This design was run with a modified .lib file in place of the original IHP SG13G2 PDK's. Gate delays, capacitances and power were changed (see the excerpt below), so these are not the results of the original IHP SG13G2. The PDK's .lef, .gds and wire RC files are unchanged.

<file path="src/rtl/div_pkg.sv">
// Shared types and defaults for the restoring divider.
package div_pkg;

  typedef enum logic [1:0] {
    IDLE = 2'd0,
    RUN  = 2'd1,
    DONE = 2'd2
  } state_e;

  localparam int DIV_WIDTH = 4;

endpackage

</file>
<file path="src/rtl/sub4b.sv">
// Combinational subtractor: a - b with a borrow-out flag.
module sub4b #(
  parameter int WIDTH = 4
) (
  input  logic [WIDTH-1:0] a_i,
  input  logic [WIDTH-1:0] b_i,
  output logic [WIDTH-1:0] diff_o,
  output logic             borrow_o
);

  logic [WIDTH:0] full;

  assign full     = {1'b0, a_i} - {1'b0, b_i};
  assign diff_o   = full[WIDTH-1:0];
  assign borrow_o = full[WIDTH];

endmodule

</file>
<file path="src/rtl/div4b.sv">
// Unsigned restoring divider: one shift-and-subtract iteration per clock.
// A zero divisor bypasses the iterations and reports all-ones / dividend.
module div4b
  import div_pkg::*;
#(
  parameter int WIDTH = DIV_WIDTH
) (
  input  logic             clk_i,
  input  logic             rst_ni,
  input  logic             start_i,
  input  logic [WIDTH-1:0] a_i,
  input  logic [WIDTH-1:0] b_i,
  output logic [WIDTH-1:0] q_o,
  output logic [WIDTH-1:0] r_o,
  output logic             busy_o,
  output logic             done_o,
  output logic             dz_o
);

  localparam int            CW       = (WIDTH > 1) ? $clog2(WIDTH) : 1;
  localparam logic [CW-1:0] CNT_LOAD = CW'(WIDTH - 1);

  state_e           state_q, state_d;
  logic [WIDTH-1:0] a_q, a_d, b_q, b_d, rem_q, rem_d;
  logic [WIDTH-1:0] q_q, q_d, r_q, r_d;
  logic [CW-1:0]    cnt_q, cnt_d;
  logic             busy_q, busy_d, done_q, done_d, dz_q, dz_d;
  logic             zpend_q, zpend_d;

  logic [WIDTH:0]   rem_shift, diff;
  logic             borrow, fits;
  logic [WIDTH-1:0] rem_nxt, quo_nxt;

  // Dividend register doubles as the quotient shift register.
  assign rem_shift = {rem_q, a_q[WIDTH-1]};

  sub4b #(.WIDTH(WIDTH + 1)) u_sub (
    .a_i      (rem_shift),
    .b_i      ({1'b0, b_q}),
    .diff_o   (diff),
    .borrow_o (borrow)
  );

  // The kept difference must also fit back into WIDTH bits.
  assign fits    = ~(borrow | diff[WIDTH]);
  assign rem_nxt = fits ? diff[WIDTH-1:0] : rem_shift[WIDTH-1:0];
  assign quo_nxt = {a_q[WIDTH-2:0], fits};

  always_ff @(posedge clk_i or negedge rst_ni) begin
    if (!rst_ni) begin
      state_q <= IDLE;
      a_q     <= '0;
      b_q     <= '0;
      rem_q   <= '0;
      q_q     <= '0;
      r_q     <= '0;
      cnt_q   <= '0;
      busy_q  <= 1'b0;
      done_q  <= 1'b0;
      dz_q    <= 1'b0;
      zpend_q <= 1'b0;
    end else begin
      state_q <= state_d;
      a_q     <= a_d;
      b_q     <= b_d;
      rem_q   <= rem_d;
      q_q     <= q_d;
      r_q     <= r_d;
      cnt_q   <= cnt_d;
      busy_q  <= busy_d;
      done_q  <= done_d;
      dz_q    <= dz_d;
      zpend_q <= zpend_d;
    end
  end

  always_comb begin
    state_d = state_q;
    a_d     = a_q;
    b_d     = b_q;
    rem_d   = rem_q;
    q_d     = q_q;
    r_d     = r_q;
    cnt_d   = cnt_q;
    busy_d  = busy_q;
    done_d  = 1'b0;
    dz_d    = dz_q;
    zpend_d = zpend_q;

    unique case (state_q)
      IDLE, DONE: begin
        if (start_i) begin
          a_d     = a_i;
          b_d     = b_i;
          rem_d   = '0;
          state_d = RUN;
          // Zero divisor spends one silent cycle in RUN before reporting.
          if (b_i != '0) begin
            cnt_d   = CNT_LOAD;
            busy_d  = 1'b1;
            zpend_d = 1'b0;
          end else begin
            cnt_d   = '0;
            busy_d  = 1'b0;
            zpend_d = 1'b1;
          end
        end else begin
          state_d = IDLE;
          busy_d  = 1'b0;
        end
      end
      RUN: begin
        if (zpend_q) begin
          q_d     = '1;
          r_d     = a_q;
          dz_d    = 1'b1;
          done_d  = 1'b1;
          zpend_d = 1'b0;
          state_d = DONE;
        end else begin
          a_d   = quo_nxt;
          rem_d = rem_nxt;
          if (cnt_q == '0) begin
            q_d     = quo_nxt;
            r_d     = rem_nxt;
            dz_d    = 1'b0;
            done_d  = 1'b1;
            busy_d  = 1'b0;
            state_d = DONE;
          end else begin
            cnt_d = cnt_q - CW'(1);
          end
        end
      end
      default: state_d = IDLE;
    endcase
  end

  assign q_o    = q_q;
  assign r_o    = r_q;
  assign busy_o = busy_q;
  assign done_o = done_q;
  assign dz_o   = dz_q;

endmodule

</file>
<file path="config.mk">
export PLATFORM = ihp-sg13g2
export DESIGN_NAME = div4b
export DESIGN_NICKNAME = d
export VERILOG_FILES = /design/src/rtl/div_pkg.sv /design/src/rtl/sub4b.sv /design/src/rtl/div4b.sv
export SDC_FILE = /design/constraint.sdc
export NUM_CORES = 1
export LEC_CHECK = 0
export ABC_AREA = 1
export BUFFER_PORTS_ARGS = -buffer_cell sg13g2_buf_2
export CORE_UTILIZATION = 25
export CTS_CLUSTER_DIAMETER = 120
export DETAILED_ROUTE_END_ITERATION = 8
export HOLD_SLACK_MARGIN = 0.15
export LIB_FILES = /design/modified/sg13g2_stdcell_typ_1p20V_25C.lib
export PLACE_DENSITY = 0.38
export SYNTH_ARGS = -nofsm -noshare
export SYNTH_HDL_FRONTEND = slang
export SYNTH_SLANG_ARGS = --single-unit
</file>
<file path="constraint.sdc">
create_clock -name clk_i -period 1.8 [get_ports clk_i]
set_input_delay 0.27 -clock clk_i [delete_from_list [all_inputs] [get_ports clk_i]]
set_output_delay 0.27 -clock clk_i [all_outputs]
set_load 0.005 [all_outputs]
</file>
<file path="ihp-sg13g2_excerpts/config.mk">
# Excerpt of ihp-sg13g2/config.mk
# A value set with ?= is a default, which the design's own settings replace.
export DONT_USE_CELLS += \
sg13g2_lgcp_1 \
sg13g2_sighold \
sg13g2_slgcp_1 \
sg13g2_dfrbp_2
export IO_PLACER_V ?= Metal2
export IO_PLACER_H ?= Metal3
export MIN_ROUTING_LAYER    ?= Metal2
export MAX_ROUTING_LAYER    ?= Metal5
</file>
<file path="ihp-sg13g2_excerpts/tech.lef">
# Excerpt of ihp-sg13g2/lef/sg13g2_tech.lef
LAYER Metal2
  TYPE ROUTING ;
  DIRECTION VERTICAL ;
  PITCH 0.48 ;
  WIDTH 0.20 ;
END Metal2
LAYER Metal3
  TYPE ROUTING ;
  DIRECTION HORIZONTAL ;
  PITCH 0.42 ;
  WIDTH 0.20 ;
END Metal3
LAYER Metal4
  TYPE ROUTING ;
  DIRECTION VERTICAL ;
  PITCH 0.48 ;
  WIDTH 0.20 ;
END Metal4
LAYER Metal5
  TYPE ROUTING ;
  DIRECTION HORIZONTAL ;
  PITCH 0.42 ;
  WIDTH 0.20 ;
END Metal5
# Excerpt of ihp-sg13g2/lef/sg13g2_stdcell.lef
SITE CoreSite
  CLASS CORE ;
  SIZE 0.48 BY 3.78 ;
END CoreSite
</file>
<file path="ihp-sg13g2_excerpts/setRC.tcl">
# Excerpt of ihp-sg13g2/setRC.tcl
# Resistance in kohm and capacitance in pF, per um of wire. Final timing uses extracted values instead.
set_layer_rc -layer Metal2 -resistance 2.53519E-03 -capacitance 1.69121E-04
set_layer_rc -layer Metal3 -resistance 1.54329E-03 -capacitance 1.82832E-04
set_layer_rc -layer Metal4 -resistance 6.31424E-04 -capacitance 1.66454E-04
set_layer_rc -layer Metal5 -resistance 6.84051E-04 -capacitance 8.57431E-05
set_wire_rc -signal -resistance 2.07259E-03 -capacitance 1.73072E-04
set_wire_rc -clock -resistance 2.48603E-03 -capacitance 1.44812E-04
</file>
<file path="ihp-sg13g2_excerpts/modified/cells.lib">
/* Modified .lib (not the original IHP SG13G2 values) */
/* An excerpt, not the whole library; the values are the modified ones that the flow read. It holds,
   for a selection of cell families, the type with the most instances after synthesis of run 1. It
   also covers part of the worst setup path after layout of run 1. Some of that path's arcs have
   their delay table, with only the index points near the path's slews and loads. Where several
   tables fit an arc's edges, the slowest sets its delay; tables that set no delay on this path are
   left out. Further tables are examples, with their first few index points only. Other cells,
   attributes and tables are omitted. */
/* /design/modified/sg13g2_stdcell_typ_1p20V_25C.lib (modified) */
library (sg13g2_stdcell_typ_1p20V_25C) {
  delay_model : table_lookup;
  capacitive_load_unit (1,pf);
  leakage_power_unit : "1pW";
  time_unit : "1ns";
  voltage_unit : "1V";
  nom_voltage : 1.2;
  power_lut_template (POWER_7x7ds1) {
    variable_1 : input_transition_time;
    variable_2 : total_output_net_capacitance;
  }
  lu_table_template (TIMING_DELAY_7x7ds1) {
    variable_1 : input_net_transition;
    variable_2 : total_output_net_capacitance;
  }
  power_lut_template (passive_POWER_7x1ds1) {
    variable_1 : input_transition_time;
  }
  cell (sg13g2_a21o_1) {
    area : 12.7008;
    cell_leakage_power : 288.099;
    pin (X) {
      direction : "output";
      function : "((A1*A2)+B1)";
      max_capacitance : 0.3;
      timing () {
        related_pin : "A1";
        timing_sense : positive_unate;
        timing_type : combinational;
        cell_rise (TIMING_DELAY_7x7ds1) {
          index_1 ("0.0186, 0.0966, 0.174");
          index_2 ("0.001, 0.0234, 0.039");
          values ( \
            "0.117922, 0.221132, 0.285391", \
            "0.170299, 0.27369, 0.337918", \
            "0.207418, 0.312449, 0.376727" \
          );
        }
      }
    }
    pin (A1) {
      direction : "input";
      capacitance : 0.0033698;
    }
    pin (A2) {
      direction : "input";
      capacitance : 0.0034811;
    }
    pin (B1) {
      direction : "input";
      capacitance : 0.00326322;
    }
  }
  cell (sg13g2_buf_2) {
    area : 9.072;
    cell_leakage_power : 225.116;
    pin (X) {
      direction : "output";
      function : "A";
      max_capacitance : 0.6;
      timing () {
        related_pin : "A";
        timing_sense : positive_unate;
        timing_type : combinational;
        cell_fall (TIMING_DELAY_7x7ds1) {
          index_1 ("0.0186, 0.0966, 0.174");
          index_2 ("0.001, 0.0468");
          values ( \
            "0.0689839, 0.138502", \
            "0.109981, 0.180968", \
            "0.136936, 0.210075" \
          );
        }
      }
    }
    pin (A) {
      direction : "input";
      capacitance : 0.0031693;
    }
  }
  cell (sg13g2_dfrbpq_1) {
    area : 48.9888;
    cell_leakage_power : 694.302;
    pin (Q) {
      direction : "output";
      function : "IQ";
      max_capacitance : 0.3;
    }
    pin (CLK) {
      direction : "input";
      capacitance : 0.00404373;
      internal_power () {
        rise_power (passive_POWER_7x1ds1) {
          index_1 ("0.0186, 0.0966");
          values ( \
            "0.0140294, 0.0135388" \
          );
        }
      }
    }
    pin (D) {
      direction : "input";
      capacitance : 0.00207265;
    }
    pin (RESET_B) {
      direction : "input";
      capacitance : 0.00742652;
    }
    ff (IQ,IQN) {
      clear : "RESET_B'";
      clocked_on : "CLK";
      next_state : "D";
    }
  }
  cell (sg13g2_dfrbpq_2) {
    area : 50.8032;
    pin (Q) {
      direction : "output";
      function : "IQ";
      max_capacitance : 0.6;
      timing () {
        related_pin : "CLK";
        timing_sense : non_unate;
        timing_type : rising_edge;
        cell_fall (TIMING_DELAY_7x7ds1) {
          index_1 ("0.0186, 0.0966");
          index_2 ("0.001, 0.0468, 0.078");
          values ( \
            "0.246858, 0.33917, 0.391057", \
            "0.302472, 0.394678, 0.446621" \
          );
        }
      }
    }
    pin (CLK) {
      direction : "input";
      capacitance : 0.00405743;
    }
    pin (D) {
      direction : "input";
      capacitance : 0.00207799;
    }
    pin (RESET_B) {
      direction : "input";
      capacitance : 0.00749085;
    }
    ff (IQ,IQN) {
      clear : "RESET_B'";
      clocked_on : "CLK";
      next_state : "D";
    }
  }
  cell (sg13g2_inv_1) {
    area : 5.4432;
    cell_leakage_power : 113.406;
    pin (Y) {
      direction : "output";
      function : "!(A)";
      max_capacitance : 0.3;
      timing () {
        related_pin : "A";
        timing_sense : negative_unate;
        timing_type : combinational;
        cell_rise (TIMING_DELAY_7x7ds1) {
          index_1 ("0.0186, 0.0966, 0.174");
          index_2 ("0.001, 0.0234, 0.039");
          values ( \
            "0.0255002, 0.105272, 0.15889", \
            "0.0493934, 0.15795, 0.213704", \
            "0.0613295, 0.199677, 0.261934" \
          );
        }
      }
    }
    pin (A) {
      direction : "input";
      capacitance : 0.00349829;
    }
  }
  cell (sg13g2_mux2_1) {
    area : 18.144;
    cell_leakage_power : 504.995;
    pin (X) {
      direction : "output";
      function : "(!S*A0)+(S*A1)";
      max_capacitance : 0.3;
      timing () {
        related_pin : "A0";
        timing_sense : positive_unate;
        timing_type : combinational;
        cell_rise (TIMING_DELAY_7x7ds1) {
          index_1 ("0.0186, 0.0966");
          index_2 ("0.001, 0.0234, 0.039");
          values ( \
            "0.0964255, 0.182619, 0.236797", \
            "0.13977, 0.226369, 0.280665" \
          );
        }
      }
    }
    pin (A0) {
      direction : "input";
      capacitance : 0.00286397;
    }
    pin (A1) {
      direction : "input";
      capacitance : 0.00297115;
    }
    pin (S) {
      direction : "input";
      capacitance : 0.00520182;
    }
  }
  cell (sg13g2_nand2_1) {
    area : 7.2576;
    cell_leakage_power : 95.0574;
    pin (Y) {
      direction : "output";
      function : "!(A*B)";
      max_capacitance : 0.3;
      internal_power () {
        related_pin : "B";
        rise_power (POWER_7x7ds1) {
          index_1 ("0.0186, 0.0966, 0.174");
          index_2 ("0.001, 0.0234");
          values ( \
            "0.00178388, 0.0019188", \
            "0.00164437, 0.00179431", \
            "0.00175076, 0.00173792" \
          );
        }
      }
    }
    pin (A) {
      direction : "input";
      capacitance : 0.00412688;
    }
    pin (B) {
      direction : "input";
      capacitance : 0.00425871;
    }
  }
  cell (sg13g2_nand2_2) {
    area : 10.8864;
    pin (Y) {
      direction : "output";
      function : "!(A*B)";
      max_capacitance : 0.6;
      timing () {
        related_pin : "A";
        timing_sense : negative_unate;
        timing_type : combinational;
        cell_fall (TIMING_DELAY_7x7ds1) {
          index_1 ("0.0186, 0.0966");
          index_2 ("0.001, 0.0468, 0.078");
          values ( \
            "0.0310901, 0.143905, 0.218383", \
            "0.0545039, 0.190271, 0.265654" \
          );
        }
      }
    }
    pin (A) {
      direction : "input";
      capacitance : 0.00799602;
    }
    pin (B) {
      direction : "input";
      capacitance : 0.00816978;
    }
  }
  cell (sg13g2_nand3_1) {
    area : 9.072;
    pin (Y) {
      direction : "output";
      function : "!(A*B*C)";
      max_capacitance : 0.3;
      timing () {
        related_pin : "A";
        timing_sense : negative_unate;
        timing_type : combinational;
        cell_fall (TIMING_DELAY_7x7ds1) {
          index_1 ("0.0186, 0.0966, 0.174");
          index_2 ("0.001, 0.0234");
          values ( \
            "0.0492012, 0.201872", \
            "0.0777511, 0.243131", \
            "0.0959092, 0.282608" \
          );
        }
      }
    }
    pin (A) {
      direction : "input";
      capacitance : 0.00411807;
    }
    pin (B) {
      direction : "input";
      capacitance : 0.00430357;
    }
    pin (C) {
      direction : "input";
      capacitance : 0.00426021;
    }
  }
  cell (sg13g2_nor2b_1) {
    area : 9.072;
    cell_leakage_power : 181.059;
    pin (Y) {
      direction : "output";
      function : "!(A+!B_N)";
      max_capacitance : 0.3;
      timing () {
        related_pin : "A";
        timing_sense : negative_unate;
        timing_type : combinational;
        cell_rise (TIMING_DELAY_7x7ds1) {
          index_1 ("0.0186, 0.0966, 0.174");
          index_2 ("0.001, 0.0234, 0.039");
          values ( \
            "0.0618135, 0.294154, 0.451948", \
            "0.101945, 0.35588, 0.513875", \
            "0.123579, 0.414404, 0.574891" \
          );
        }
      }
    }
    pin (A) {
      direction : "input";
      capacitance : 0.00453139;
    }
    pin (B_N) {
      direction : "input";
      capacitance : 0.00351219;
    }
  }
  cell (sg13g2_o21ai_1) {
    area : 9.072;
    cell_leakage_power : 182.362;
    pin (Y) {
      direction : "output";
      function : "!((A1+A2)*B1)";
      max_capacitance : 0.3;
      timing () {
        related_pin : "B1";
        timing_sense : negative_unate;
        timing_type : combinational;
        when : "(!A1 * A2)";
        cell_rise (TIMING_DELAY_7x7ds1) {
          index_1 ("0.0186, 0.0966, 0.174");
          index_2 ("0.001, 0.0234, 0.039");
          values ( \
            "0.0495394, 0.196301, 0.295125", \
            "0.0944849, 0.278314, 0.379287", \
            "0.118148, 0.34672, 0.455964" \
          );
        }
      }
      internal_power () {
        related_pin : "B1";
        rise_power (POWER_7x7ds1) {
          index_1 ("0.0186, 0.0966, 0.174");
          index_2 ("0.001, 0.0234, 0.039");
          values ( \
            "0.00122556, 0.00159721, 0.00159169", \
            "0.00111457, 0.0014264, 0.00145461", \
            "0.00122187, 0.00132172, 0.0014204" \
          );
        }
      }
    }
    pin (A1) {
      direction : "input";
      capacitance : 0.0043493;
    }
    pin (A2) {
      direction : "input";
      capacitance : 0.00430937;
    }
    pin (B1) {
      direction : "input";
      capacitance : 0.00414042;
    }
  }
  cell (sg13g2_xnor2_1) {
    area : 14.5152;
    cell_leakage_power : 243.459;
    pin (Y) {
      direction : "output";
      function : "!(A^B)";
      max_capacitance : 0.3;
      timing () {
        related_pin : "A";
        timing_sense : non_unate;
        timing_type : combinational;
        cell_rise (TIMING_DELAY_7x7ds1) {
          index_1 ("0.0186, 0.0966");
          index_2 ("0.001, 0.0234");
          values ( \
            "0.083226, 0.285215", \
            "0.125365, 0.334432" \
          );
        }
      }
    }
    pin (A) {
      direction : "input";
      capacitance : 0.00567801;
    }
    pin (B) {
      direction : "input";
      capacitance : 0.00513919;
    }
  }
}
</file>
(results with the modified .lib)
Word-level counts from Yosys, hierarchy flattened
Cells that the tools add are included.

Equal/unequal tests: 7. Reductions and logical operators: 12. Add/sub/neg operators: 2. Bitwise operators: 2. Muxes and demuxes: 32.

Operator list (number): $mux W4 (9); $pmux W4 S2 (2); $mux W2 (6); $mux W1 (11); $ne A2 B2 Y1 const B (4); $pmux W2 S2 (2); $reduce_and A2 Y1 (3); $reduce_and A3 Y1 (2); $sub A5 B4 Y6 (1); $logic_not A2 Y1 (2); $pmux W1 S2 (2); $reduce_and A4 Y1 (1); $reduce_bool A2 Y1 (2); $reduce_bool A4 Y1 (1); $ne A3 B3 Y1 const B (1); $eq A2 B1 Y1 const B (1); $eq A2 B2 Y1 const B (1); $reduce_or A2 Y1 (1); $sub A2 B1 Y2 const B (1); $not A1 Y1 (1); $or A1 B1 Y1 (1).

Logic and storage cells: 66. Register bits: 28.

Depth between registers and ports, before layout
Gate-level depths: netlist of run 1.

Depth in word-level cells: 5. Depth in mapped cells: 15. Mapped depth without buffers: 15.

Cells and area by module
A second synthesis of run 1 with hierarchy kept.

Cells, all modules: 202. Area total of the unflattened synthesis: 2892.2 um^2.

Modules (own cells, without submodules): div4b (sequential area each 1371.7 um^2, instances 1, cells each 174, area each 2596.4 um^2); sub4b (sequential area each 0.0 um^2, instances 1, cells each 28, area each 295.7 um^2).

Least setup slack after synthesis of run 1
Ideal clock, no wire load.

Path kind: reg2reg. Start: register a_q[3]. End: register rem_q[1]. Cell stages (with the launch flop): 15. Data required time: 1.577 ns. Buffers on the path: 0. Period minus slack after synthesis: 1.578 ns. Setup slack: 0.222 ns. Arrival: 1.356 ns. Cell sequence: dfrbpq_1 inv_4 nand2_1 nand3_1 nand2_1 nand2_1 nand2_2 nand2_2 nand2_2 nand2_1 nand2_2 nand2_1 nand2_1 nand2_1 o21ai_1.

Cells in the longest elaborated chain, start to end: 5.

RTL lines: from (decl) (line div4b.sv:24) `logic [WIDTH-1:0] a_q, a_d, b_q, b_d, rem_q, rem_d;`; from (signal assigned) (line div4b.sv:52) `a_q <= '0;`; from (signal assigned) (line div4b.sv:64) `a_q <= a_d;`; $sub A5 B4 Y6 * (line sub4b.sv:13) `assign full = {1'b0, a_i} - {1'b0, b_i};`; $or A1 B1 Y1 (line div4b.sv:45) `assign fits = ~(borrow | diff[WIDTH]);`; $mux W4 * (line div4b.sv:46) `assign rem_nxt = fits ? diff[WIDTH-1:0] : rem_shift[WIDTH-1:0];`; $mux W4 * (line div4b.sv:113) `if (zpend_q) begin`; $pmux W4 S2 * (line div4b.sv:90) `unique case (state_q)`; to (signal assigned) (line div4b.sv:66) `rem_q <= rem_d;`; to (decl) (line div4b.sv:24).

Every way passes the cells marked *; elsewhere a longest branch is shown, timed or not. The select of a mux whose other input is x is not followed. A chain may end at the register's enable or synchronous reset.

Worst setup path in the final report of run 1
Start: register b_q[1]. End: register rem_q[1].

Cells in the longest elaborated chain, start to end: 5.

RTL lines: from (decl) (line div4b.sv:24); from (signal assigned) (line div4b.sv:53) `b_q <= '0;`; from (signal assigned) (line div4b.sv:65) `b_q <= b_d;`; $sub A5 B4 Y6 * (line sub4b.sv:13); $or A1 B1 Y1 (line div4b.sv:45); $mux W4 * (line div4b.sv:46); $mux W4 * (line div4b.sv:113); $pmux W4 S2 * (line div4b.sv:90).

Marked as above.

Use of the excerpt's cells after synthesis of run 1
Cells by type: nand2_1 (number 59, area 428.2 um^2); dfrbpq_1 (number 28, area 1371.7 um^2); o21ai_1 (number 28, area 254.0 um^2); inv_1 (number 23, area 125.2 um^2); nand3_1 (number 14, area 127.0 um^2); nand2_2 (number 8, area 87.1 um^2); xnor2_1 (number 4, area 58.1 um^2); buf_2 (number 2, area 18.1 um^2); mux2_1 (number 1, area 18.1 um^2); a21o_1 (number 1, area 12.7 um^2); nor2b_1 (number 1, area 9.1 um^2); other types (7) (number 14, area 139.7 um^2); total (number 183, area 2649.0 um^2).

Slew, load and delay along the final worst setup path of run 1
Loads are pin plus wire capacitance. Wire resistance can move a delay away from a plain table lookup.

Path kind: reg2reg. Launch clock arrival: 0.2378 ns.

Arc by arc: dfrbpq_2 (arc CLK->Q, transitions rise->fall, wire delay to the input 0.0000 ns, slew at the input 0.0686 ns, fanout 3, load capacitance 0.0115 pF, arc delay 0.3037 ns, output arrival 0.5415 ns); buf_2 (arc A->X, transitions fall->fall, wire delay to the input 0.0001 ns, slew at the input 0.0461 ns, fanout 1, load capacitance 0.0102 pF, arc delay 0.0974 ns, output arrival 0.6390 ns); nand2_2 (arc B->Y, transitions fall->rise, wire delay to the input 0.0001 ns, slew at the input 0.0326 ns, fanout 2, load capacitance 0.0102 pF, arc delay 0.0480 ns, output arrival 0.6870 ns); nand3_1 (arc A->Y, transitions rise->fall, wire delay to the input 0.0001 ns, slew at the input 0.0396 ns, fanout 1, load capacitance 0.0089 pF, arc delay 0.1121 ns, output arrival 0.7992 ns); nand2_2 (arc A->Y, transitions fall->rise, wire delay to the input 0.0001 ns, slew at the input 0.1076 ns, fanout 2, load capacitance 0.0146 pF, arc delay 0.0763 ns, output arrival 0.8756 ns); nand2_2 (arc A->Y, transitions rise->fall, wire delay to the input 0.0001 ns, slew at the input 0.0600 ns, fanout 1, load capacitance 0.0088 pF, arc delay 0.0648 ns, output arrival 0.9405 ns); nand2_2 (arc A->Y, transitions fall->rise, wire delay to the input 0.0001 ns, slew at the input 0.0636 ns, fanout 2, load capacitance 0.0146 pF, arc delay 0.0615 ns, output arrival 1.0021 ns); nand2_2 (arc A->Y, transitions rise->fall, wire delay to the input 0.0001 ns, slew at the input 0.0564 ns, fanout 3, load capacitance 0.0188 pF, arc delay 0.0906 ns, output arrival 1.0929 ns); nand2_2 (arc A->Y, transitions fall->rise, wire delay to the input 0.0002 ns, slew at the input 0.1029 ns, fanout 2, load capacitance 0.0147 pF, arc delay 0.0753 ns, output arrival 1.1683 ns); nand2_2 (arc A->Y, transitions rise->fall, wire delay to the input 0.0001 ns, slew at the input 0.0702 ns, fanout 1, load capacitance 0.0085 pF, arc delay 0.0676 ns, output arrival 1.2360 ns); nand2_2 (arc A->Y, transitions fall->rise, wire delay to the input 0.0000 ns, slew at the input 0.0528 ns, fanout 6, load capacitance 0.0308 pF, arc delay 0.0876 ns, output arrival 1.3237 ns); nand2_1 (arc A->Y, transitions rise->fall, wire delay to the input 0.0005 ns, slew at the input 0.0984 ns, fanout 2, load capacitance 0.0115 pF, arc delay 0.1190 ns, output arrival 1.4431 ns); nand2_1 (arc B->Y, transitions fall->rise, wire delay to the input 0.0001 ns, slew at the input 0.0967 ns, fanout 1, load capacitance 0.0046 pF, arc delay 0.0733 ns, output arrival 1.5166 ns); nand2_1 (arc A->Y, transitions rise->fall, wire delay to the input 0.0000 ns, slew at the input 0.0521 ns, fanout 1, load capacitance 0.0054 pF, arc delay 0.0674 ns, output arrival 1.5840 ns); o21ai_1 (arc B1->Y, transitions fall->rise, wire delay to the input 0.0000 ns, slew at the input 0.0560 ns, fanout 1, load capacitance 0.0030 pF, arc delay 0.0854 ns, output arrival 1.6694 ns).

Arrival: 1.6695 ns. Data required time: 1.8209 ns. Setup slack: 0.1515 ns.

(results with the modified .lib)
==> impl_metrics.tcl, run 1 <==
set metrics [dict create \
    core_area_mm2 0.0100 \
    cts_buffers 5 \
    fill_cells 715 \
    fanout_violations 0 \
    clkLatencyLatePin_ps 240 \
    synth.yosys.warnings 1 \
    cts.sinks 28 \
    multi_input_area_mm2 0.00110 \
    ios 22 \
    via_count 1254 \
    clock_skew_ps 2.89 \
    post-place-cells 219 \
    cp_max_fo 6 \
    ff_latch_area_mm2 0.00138 \
    netlist_instances 183 \
    clockBufferDepth 2 \
    final_cell_area_mm2 0.00315 \
    tightest_slew_ps 443 \
    port-buffer-count 21 \
    maxCapViolations 0 \
    pwr_density_cell_mw_per_mm2 1050 \
    post_synth_num_cell_types 18 \
    ff2ff_path_depth 14 \
    die_h_um 138 \
    min_path_cells 3 \
    htreeDepth 2 \
    fin_cells 235 \
    antenna_found_initial 0 \
    grt_max_degree 9 \
    hp-start "b_i[1]" \
    rsz0062_at_grt "true" \
    syn2layout_area_growth_pct 18.9 \
    wl_per_cell_um 21.7 \
    rr_startpoint "b_q[1]$_DFFE_PN0P_" \
    first_pass_iters 3 \
    end_kind "flop" \
    vias_per_cell 5.34 \
    routed_wl_um 5090 \
    yosysSeqAreaShare_pct 51.8 \
    crit_type "flop to flop" \
    gp_congestion 0.476 \
    p_leak_nw 786 \
    synth-seq-cells 28 \
    arrival_ps 1670 \
    required_ps 1820 \
    period_needed_ps 1650 \
    cp-start-kind "flop" \
    layout.nets 248 \
    start_util_pct 26.4 \
    hp-class "primary input to flop" \
    grt_pass1_vias 1320 \
    diodes 0 \
    drtIter0Drc 40 \
    cp-startpoint "b_q[1]$_DFFE_PN0P_" \
    slew-limit-headroom_pct 82.3 \
    synth_nets 194 \
    setup_tns_ps 0 \
    grt_use_total_pct 3.77 \
    hold_viol 0 \
    drc 0 \
    finalSetupViolCount 0 \
    grt.overflow.total 0 \
    grt_pass1_wl_um 8110 \
    clock.fmax_ghz 0.607 \
    die_width_um 138 \
    postPlaceCellArea_mm2 0.00296 \
    taps 0 \
    status "finished clean" \
    ir_drop_mv 11.7 \
    cts_tree "built" \
    clkSlewWorstSetupHoldPaths_ps 70 \
    cts-root-buf "buf_4" \
    power_mw 3.31 \
    place_hpwl_um 4000 \
    drive_gt1_share_pct 23.8 \
    drtAntennaViolNets 0 \
    avgSynthCellArea_um2 14.5 \
    drv_slew 0 \
    syn-cell-area_mm2 0.00265 \
    finalCritPeriodShare_pct 91.6 \
    die_area_mm2 0.0190 \
    row_count 26 \
]
per-layer routing:
| metal | wire (um) | track usage, % | vias up |
|---|---|---|---|
| Metal2 | 2510 | 8.67 | 542 |
| Metal4 | 67 | 0 | 0 |
| Metal3 | 2520 | 6.62 | 8 |
| Metal1 | - | - | 704 |
| Metal5 | 0 | 0 | - |
cell usage after synthesis (all sizes together):
master / instances / area [um^2]
nor2: 1 / 7.26
nand2b: 5 / 45.4
inv: 28 / 172
xnor2: 4 / 58.1
mux2: 1 / 18.1
nand3: 14 / 127
xor2: 1 / 14.5
a21o: 1 / 12.7
o21ai: 28 / 254
dfrbpq: 28 / 1370
nand2: 67 / 515
nand4: 1 / 10.9
nor2b: 1 / 9.07
buf: 3 / 32.7
report_power, final:
group | switching, mW | internal [mW]
Combinational | 0.842 | 0.490
Clock | 0.166 | 0.120
Sequential | 0.118 | 1.58
critical path, stage by stage, from the launching register on:
cell      delay (ps)
dfrbpq_2         300
buf_2            100
nand2_2           50
nand3_1          110
nand2_2           80
nand2_2           60
nand2_2           60
nand2_2           90
nand2_2           80
nand2_2           70
nand2_2           90
nand2_1          120
nand2_1           70
nand2_1           70
o21ai_1           90
registers in the layout, summed over array words and instances, names as in the netlist:
name	cells
cnt_q	2
r_o	4
dz_o	1
busy_o	1
q_o	4
state_q	2
rem_q	4
done_o	1
b_q	4
zpend_q	1
a_q	4
area by class of cell:
cell class	count	share of cell area [%]
Multi-Input combinational cell	124	34.9
Inverter	28	5.59
Sequential cell	28	43.7
Timing Repair Buffer	50	13.5
Clock buffer	5	2.30
cells in the final DEF, fill, tap and decap left out, types with 3 or more instances in the layout:
master | Yosys | routed
inv_1 | 23 | 21
nand2_1 | 59 | 53
nand2_2 | 8 | 14
nand2b_1 | 5 | 4
dfrbpq_1 | 28 | 25
buf_4 | 1 | 5
dfrbpq_2 | 0 | 3
inv_4 | 3 | 3
nand3_1 | 14 | 14
buf_2 | 2 | 25
o21ai_1 | 28 | 28
buf_1 | 0 | 24
xnor2_1 | 4 | 4
inv_2 | 2 | 4
cells by family (layout without fill, tap and decap cells):
family,after synthesis,count (layout),synth area share (%)
simple gates,89,89,27.0
buf+inv,31,83,7.74
compound gates,29,29,10.1
flops,28,28,51.8
xor+xnor,5,5,2.74
mux,1,1,0.685
metrics by stage:
stage	utilization, %	worst slack, ps	hold slack (ps)
2_1_floorplan	-	222	414
3_3_place_gp	29.4	31.7	422
3_5_place_dp	29.4	36.5	423
4_1_cts	30.2	17.1	336
5_1_grt	31.3	-76.6	351
6_report	31.3	151	340
final timing paths:
path / to / slack (ps)
worst max-delay path: rem_q[1]$_DFFE_PN0P_ / 150
worst min-delay path: b_q[1]$_DFFE_PN0P_ / 340
max in group asynchronous: r_o[2]$_DFFE_PN0P_ / 910
min in group asynchronous: busy_o$_DFFE_PN0P_ / 360
worst max register to register: rem_q[1]$_DFFE_PN0P_ / 150
worst min register to register: r_o[3]$_DFFE_PN0P_ / 440
timing repair:
| action | in CTS | in global routing |
|---|---|---|
| setup buffers | 0 | 11 |
| gates resized for setup | 1 | 13 |
| endpoints found under the setup margin | 1 | 14 |
| pin swaps | 0 | 3 |
| hold buffers | 0 | 0 |
(Power assumes the default switching activity.)
==> inputs of run 2 (changes only) <==
- clock period: 1.8 -> 2 ns (I/O delays scaled with it)
(results with the modified .lib)
==> run 2 against run 1 <==
Hold slack gained 36 ps. Core utilization down 0.90 points. Global-route usage about the same. Final cell count fell by 3.8%. Fmax down 9.4%. Register-to-register slack better by 30 ps. First-iteration DRC count up 38%. Non-clock buffer count shrank 9. Sequential power fell by 10%. Routed wire length decreased by 1.0%. Critical path depth stayed put.
==> impl_metrics.tcl, run 2 (same netlist as run 1, synthesis figures left out) <==
set metrics [dict create \
    fanout_violations 0 \
    crit_chain "inv_4 > nand2_1 > nand3_1 > nand2_1 > nand2_2 > nand2_2 > nand2_2 > nand2_2 > nand2_1 > nand2_2 > nand2_1 > nand2_1 > nand2_1 > o21ai_1" \
    slew-limit-headroom_pct 82.9 \
    cpPeakStageDelay_ps 330 \
    clock.fmax_ghz 0.550 \
    worst_slack_ps 180 \
    grt_max_degree 9 \
    htreeDepth 2 \
    layout.nets 239 \
    cpMaxStageDelayCell "dfrbpq_2" \
    ff2ff_path_depth 14 \
    final_common_cell "nand2_1" \
    first_pass_iters 4 \
    drc 0 \
    p_switching_mw 1.00 \
    r2r_slack_ps 180 \
    cts-root-buf "buf_4" \
    place_hpwl_um 3930 \
    crit_type "flop to flop" \
    pwr_density_cell_mw_per_mm2 967 \
    hold_viol 0 \
    grt_pass1_wl_um 8110 \
    core_area_mm2 0.0100 \
    start_util_pct 26.4 \
    drtIter0Drc 55 \
    antenna_found_initial 0 \
    gp_congestion 0.475 \
    end_kind "flop" \
    wl_per_cell_um 22.3 \
    drive_gt1_share_pct 21.2 \
    required_ps 1970 \
    vias_per_cell 5.62 \
    die_area_mm2 0.0190 \
    via_count 1270 \
    grt_pass1_vias 1341 \
    pwr-share-clk_pct 8.8 \
    clock_skew_ps 9.38 \
    arrival_ps 1790 \
    min_path_cells 3 \
    setup_tns_ps 0 \
    die_width_um 138 \
    comb_power_share_pct 39.5 \
    finalCritPeriodShare_pct 91.0 \
    diodes 0 \
    port-buffer-count 21 \
    holdPathEnd "b_q[0]$_DFFE_PN0P_" \
    critPathMostFrequentCell "nand2_1" \
    cp_max_fo 4 \
    fill_cells 721 \
    maxCapViolations 0 \
    clkLatencyLatePin_ps 240 \
    cts_buffers 5 \
    p_leak_nw 796 \
    wl_metal2_um 2440 \
    clockBufferDepth 2 \
    cp-start-kind "flop" \
    die_h_um 138 \
    status "finished clean" \
    finalSetupViolCount 0 \
    grt.overflow.total 0 \
    place_ws_ps 108 \
    grt_use_total_pct 3.79 \
    final_cell_mix "nand2_1, o21ai_1, dfrbpq_1" \
    drtAntennaViolNets 0 \
    wl_metal3_um 2540 \
    p_seq_share_pct 51.7 \
    rsz0062_at_grt "false" \
    cts_tree "built" \
    r2r_end "rem_q[3]$_DFFE_PN0P_" \
    row_count 26 \
    hp-class "primary input to flop" \
    cts.sinks 28 \
    switching_share_pct 33.8 \
    syn2layout_area_growth_pct 15.5 \
    drv_slew 0 \
    clkSlewWorstSetupHoldPaths_ps 70 \
    hp-start "b_i[0]" \
    period_needed_ps 1820 \
    internal_power_mw 1.96 \
    ir_drop_mv 6.73 \
    ios 22 \
    rr_startpoint "a_q[3]$_DFFE_PN0P_" \
    taps 0 \
    wl_metal4_um 39 \
    tightest_slew_ps 428 \
    routed_wl_um 5040 \
]
-- run 2: cell types whose count changed in the layout (fill, tap and decap cells not counted), sizes merged --
cell / previous run / this run
buf: 55 / 46
-- run 2: worst max-delay path, delay by kind of cell (launching register included) --
family	cells	cell delay (ps)
compound gates	1	130
simple gates	12	1010
buf+inv	1	60
flops	1	330
-- run 2: how the worst max path moves through the flow --
stage	startpoint	end	slack (ps)	cells past startpoint
3_5_place_dp	a_q[3]$_DFFE_PN0P_	rem_q[3]$_DFFE_PN0P_	110	14
3_3_place_gp	a_q[3]$_DFFE_PN0P_	rem_q[3]$_DFFE_PN0P_	130	14
2_1_floorplan	a_q[3]$_DFFE_PN0P_	rem_q[1]$_DFFE_PN0P_	420	14
5_1_grt	a_q[3]$_DFFE_PN0P_	rem_q[3]$_DFFE_PN0P_	3	14
4_1_cts	a_q[3]$_DFFE_PN0P_	rem_q[3]$_DFFE_PN0P_	80	14
6_report	a_q[3]$_DFFE_PN0P_	rem_q[3]$_DFFE_PN0P_	180	14
-- run 2: final cells by class --
cell class              instances  area [um^2]  area share [%]
flip-flops and latches         28         1380            45.0
multi-input cells             124         1080            35.3
inverters                      28          172            5.63
repair buffers                 41          357            11.7
clock buffers                   5         72.6            2.37
-- run 2: repair_timing --
item | 4_1_cts | 5_1_grt
setup buffers | 0 | 8
hold endpoints to repair | 0 | 0
hold buffers | 0 | 0
resized for setup | 0 | 5
endpoints found under the setup margin | 0 | 7
-- run 2: power groups by stage --
stage | combinational, mW | clock, mW | sequential, mW
after floorplan | 0.785 | 0 | 1.53
after global placement | 1.08 | 0 | 1.54
after detailed placement | 1.06 | 0 | 1.55
after CTS | 1.07 | 0.270 | 1.53
after global routing | 1.32 | 0.289 | 1.55
final | 1.17 | 0.261 | 1.53
-- run 2: per-layer routing --
layer | GRT usage (%) | vias up | share of wire [%]
Metal1 | - | 682 | -
Metal2 | 8.28 | 561 | 48
Metal3 | 7.01 | 19 | 50
Metal4 | 0 | 8 | 0.77
Metal5 | 0 | - | 0.50
-- run 2: per-stage QoR --
step                hold WS, ps  cell area, um^2  power (mW)  cells  utilization, %
detailed placement          427             2900        2.61    213            28.9
floorplan                   415             2650        2.31    183               -
global route                377             3060        3.16    226            30.4
CTS                         368             2970        2.87    218            29.6
finish                      375             3060        2.96    226            30.4
global placement            419             2900        2.62    213            28.9
==> inputs of run 3 (changes only) <==
- CTS_BUF_LIST: unset -> sg13g2_buf_16
(results with the modified .lib)
==> run 3 against run 2 <==
Power grew 11%. Sequential share of layout area decreased by 1.8 points. Global-route usage is essentially flat. Die area unchanged. Hold slack improved by 58 ps. Cell area up 3.9%. Critical path type unchanged. Highest routed layer is now Metal4.
==> impl_metrics.tcl, run 3 (same netlist as run 1, synthesis figures left out) <==
set metrics [dict create \
    vias_per_cell 5.53 \
    hp-class "flop to flop" \
    drtAntennaViolNets 0 \
    cts_buffers 5 \
    grt.overflow.total 0 \
    final_cell_mix "nand2_1, o21ai_1, dfrbpq_1" \
    tightest_slew_ps 428 \
    clock_skew_ps 1.85 \
    critPathMostFrequentCell "nand2_1" \
    port-buffer-count 21 \
    core_area_mm2 0.0100 \
    ir_drop_mv 5.45 \
    wl_per_cell_um 22.3 \
    pwr_density_cell_mw_per_mm2 1030 \
    cpPeakStageDelay_ps 300 \
    place_hpwl_um 3930 \
    cts-root-buf "buf_16" \
    grt_pass1_wl_um 8140 \
    wl_metal2_um 2460 \
    antenna_found_initial 0 \
    setup_tns_ps 0 \
    wl_metal3_um 2510 \
    arrival_ps 1700 \
    maxCapViolations 0 \
    drtIter0Drc 65 \
    clkSlewWorstSetupHoldPaths_ps 30 \
    cts_tree "built" \
    wl_metal4_um 18 \
    cts.sinks 28 \
    slew-limit-headroom_pct 82.9 \
    hold_viol 0 \
    via_count 1234 \
    clkLatencyLatePin_ps 160 \
    diodes 0 \
    period_needed_ps 1780 \
    drc 0 \
    drive_gt1_share_pct 21.5 \
    finalSetupViolCount 0 \
    layout.nets 236 \
    finalCritPeriodShare_pct 88.9 \
    start_util_pct 26.4 \
    die_h_um 138 \
    die_area_mm2 0.0190 \
    taps 0 \
    grt_max_degree 9 \
    clockBufferDepth 2 \
    rsz0062_at_grt "false" \
    htreeDepth 2 \
    whs_ps 433 \
    grt_pass1_vias 1346 \
    ios 22 \
    routed_wl_um 4980 \
    status "finished clean" \
    die_width_um 138 \
    first_pass_iters 3 \
    crit_chain "inv_4 > nand2_1 > nand3_1 > nand2_1 > nand2_2 > nand2_2 > nand2_2 > nand2_2 > nand2_1 > nand2_2 > buf_2 > nand2_1 > nand2_1 > nand2_1 > o21ai_1" \
    syn2layout_area_growth_pct 20.0 \
    gp_congestion 0.475 \
    drv_slew 0 \
    required_ps 1920 \
    clock.fmax_ghz 0.562 \
    grt_use_total_pct 3.84 \
    cp_max_fo 4 \
    cp-start-kind "flop" \
    final_common_cell "nand2_1" \
    end_kind "flop" \
    cpMaxStageDelayCell "dfrbpq_2" \
    p_leak_nw 787 \
    row_count 26 \
    fanout_violations 0 \
    crit_type "flop to flop" \
]
run 3: cell types whose count changed in the layout (fill, tap and decap cells not counted), sizes merged:
cell  change
buf       -3
run 3: stage by stage:
stage / setup WS, ps / power (mW) / instances / cell area (um^2) / utilization (%)
global route: 8.65 / 3.49 / 223 / 3180 / 31.6
detailed placement: 108 / 2.61 / 213 / 2900 / 28.9
CTS: 92.9 / 3.24 / 218 / 3130 / 31.1
finish: 221 / 3.28 / 223 / 3180 / 31.6
global placement: 133 / 2.62 / 213 / 2900 / 28.9
floorplan: 422 / 2.31 / 183 / 2650 / -
run 3: power by group:
part | internal, mW | switching, mW | total [mW]
combinational | 0.392 | 0.725 | 1.12
sequential | 1.43 | 0.112 | 1.54
clock | 0.423 | 0.197 | 0.621
total | 2.24 | 1.03 | 3.28
run 3: worst paths after layout:
kind | slack (ps) | cells past startpoint | start | endpoint
max in group asynchronous | 970 | 3 | rst_ni | r_o[0]$_DFFE_PN0P_
setup reg to reg | 220 | 15 | a_q[3]$_DFFE_PN0P_ | rem_q[1]$_DFFE_PN0P_
setup / recovery | 220 | 15 | a_q[3]$_DFFE_PN0P_ | rem_q[1]$_DFFE_PN0P_
min in group asynchronous | 490 | 1 | rst_ni | a_q[3]$_DFFE_PN0P_
hold / removal | 430 | 2 | r_o[0]$_DFFE_PN0P_ | r_o[0]$_DFFE_PN0P_
hold reg to reg | 430 | 2 | r_o[0]$_DFFE_PN0P_ | r_o[0]$_DFFE_PN0P_
run 3: worst max-delay path, delay by kind of cell, from the launching register on:
kind / cells / cell delay, ps
buffers and inverters: 2 / 180
AOI/OAI and AO/OA: 1 / 80
and+or+nand+nor: 12 / 950
DFF: 1 / 300
run 3: cell type report:
| type | count | area (um^2) |
|---|---|---|
| fillers | 712 | 6870 |
| flip-flops and latches | 28 | 1380 |
| inverters | 28 | 172 |
| clock buffers | 5 | 227 |
| multi-input cells | 124 | 1080 |
| repair buffers | 38 | 321 |
run 3: what timing repair did:
action                                  in CTS  in global routing
setup buffers                                0                  5
hold endpoints to repair                     0                  0
resized for setup                            0                  5
endpoints found under the setup margin       0                  4
hold buffers                                 0                  0
run 3: layer usage:
| metal | share of wire, % | GRT usage (%) |
|---|---|---|
| Metal3 | 50 | 6.95 |
| Metal5 | 0 | 0 |
| Metal2 | 49 | 8.57 |
| Metal4 | 0.36 | 0 |
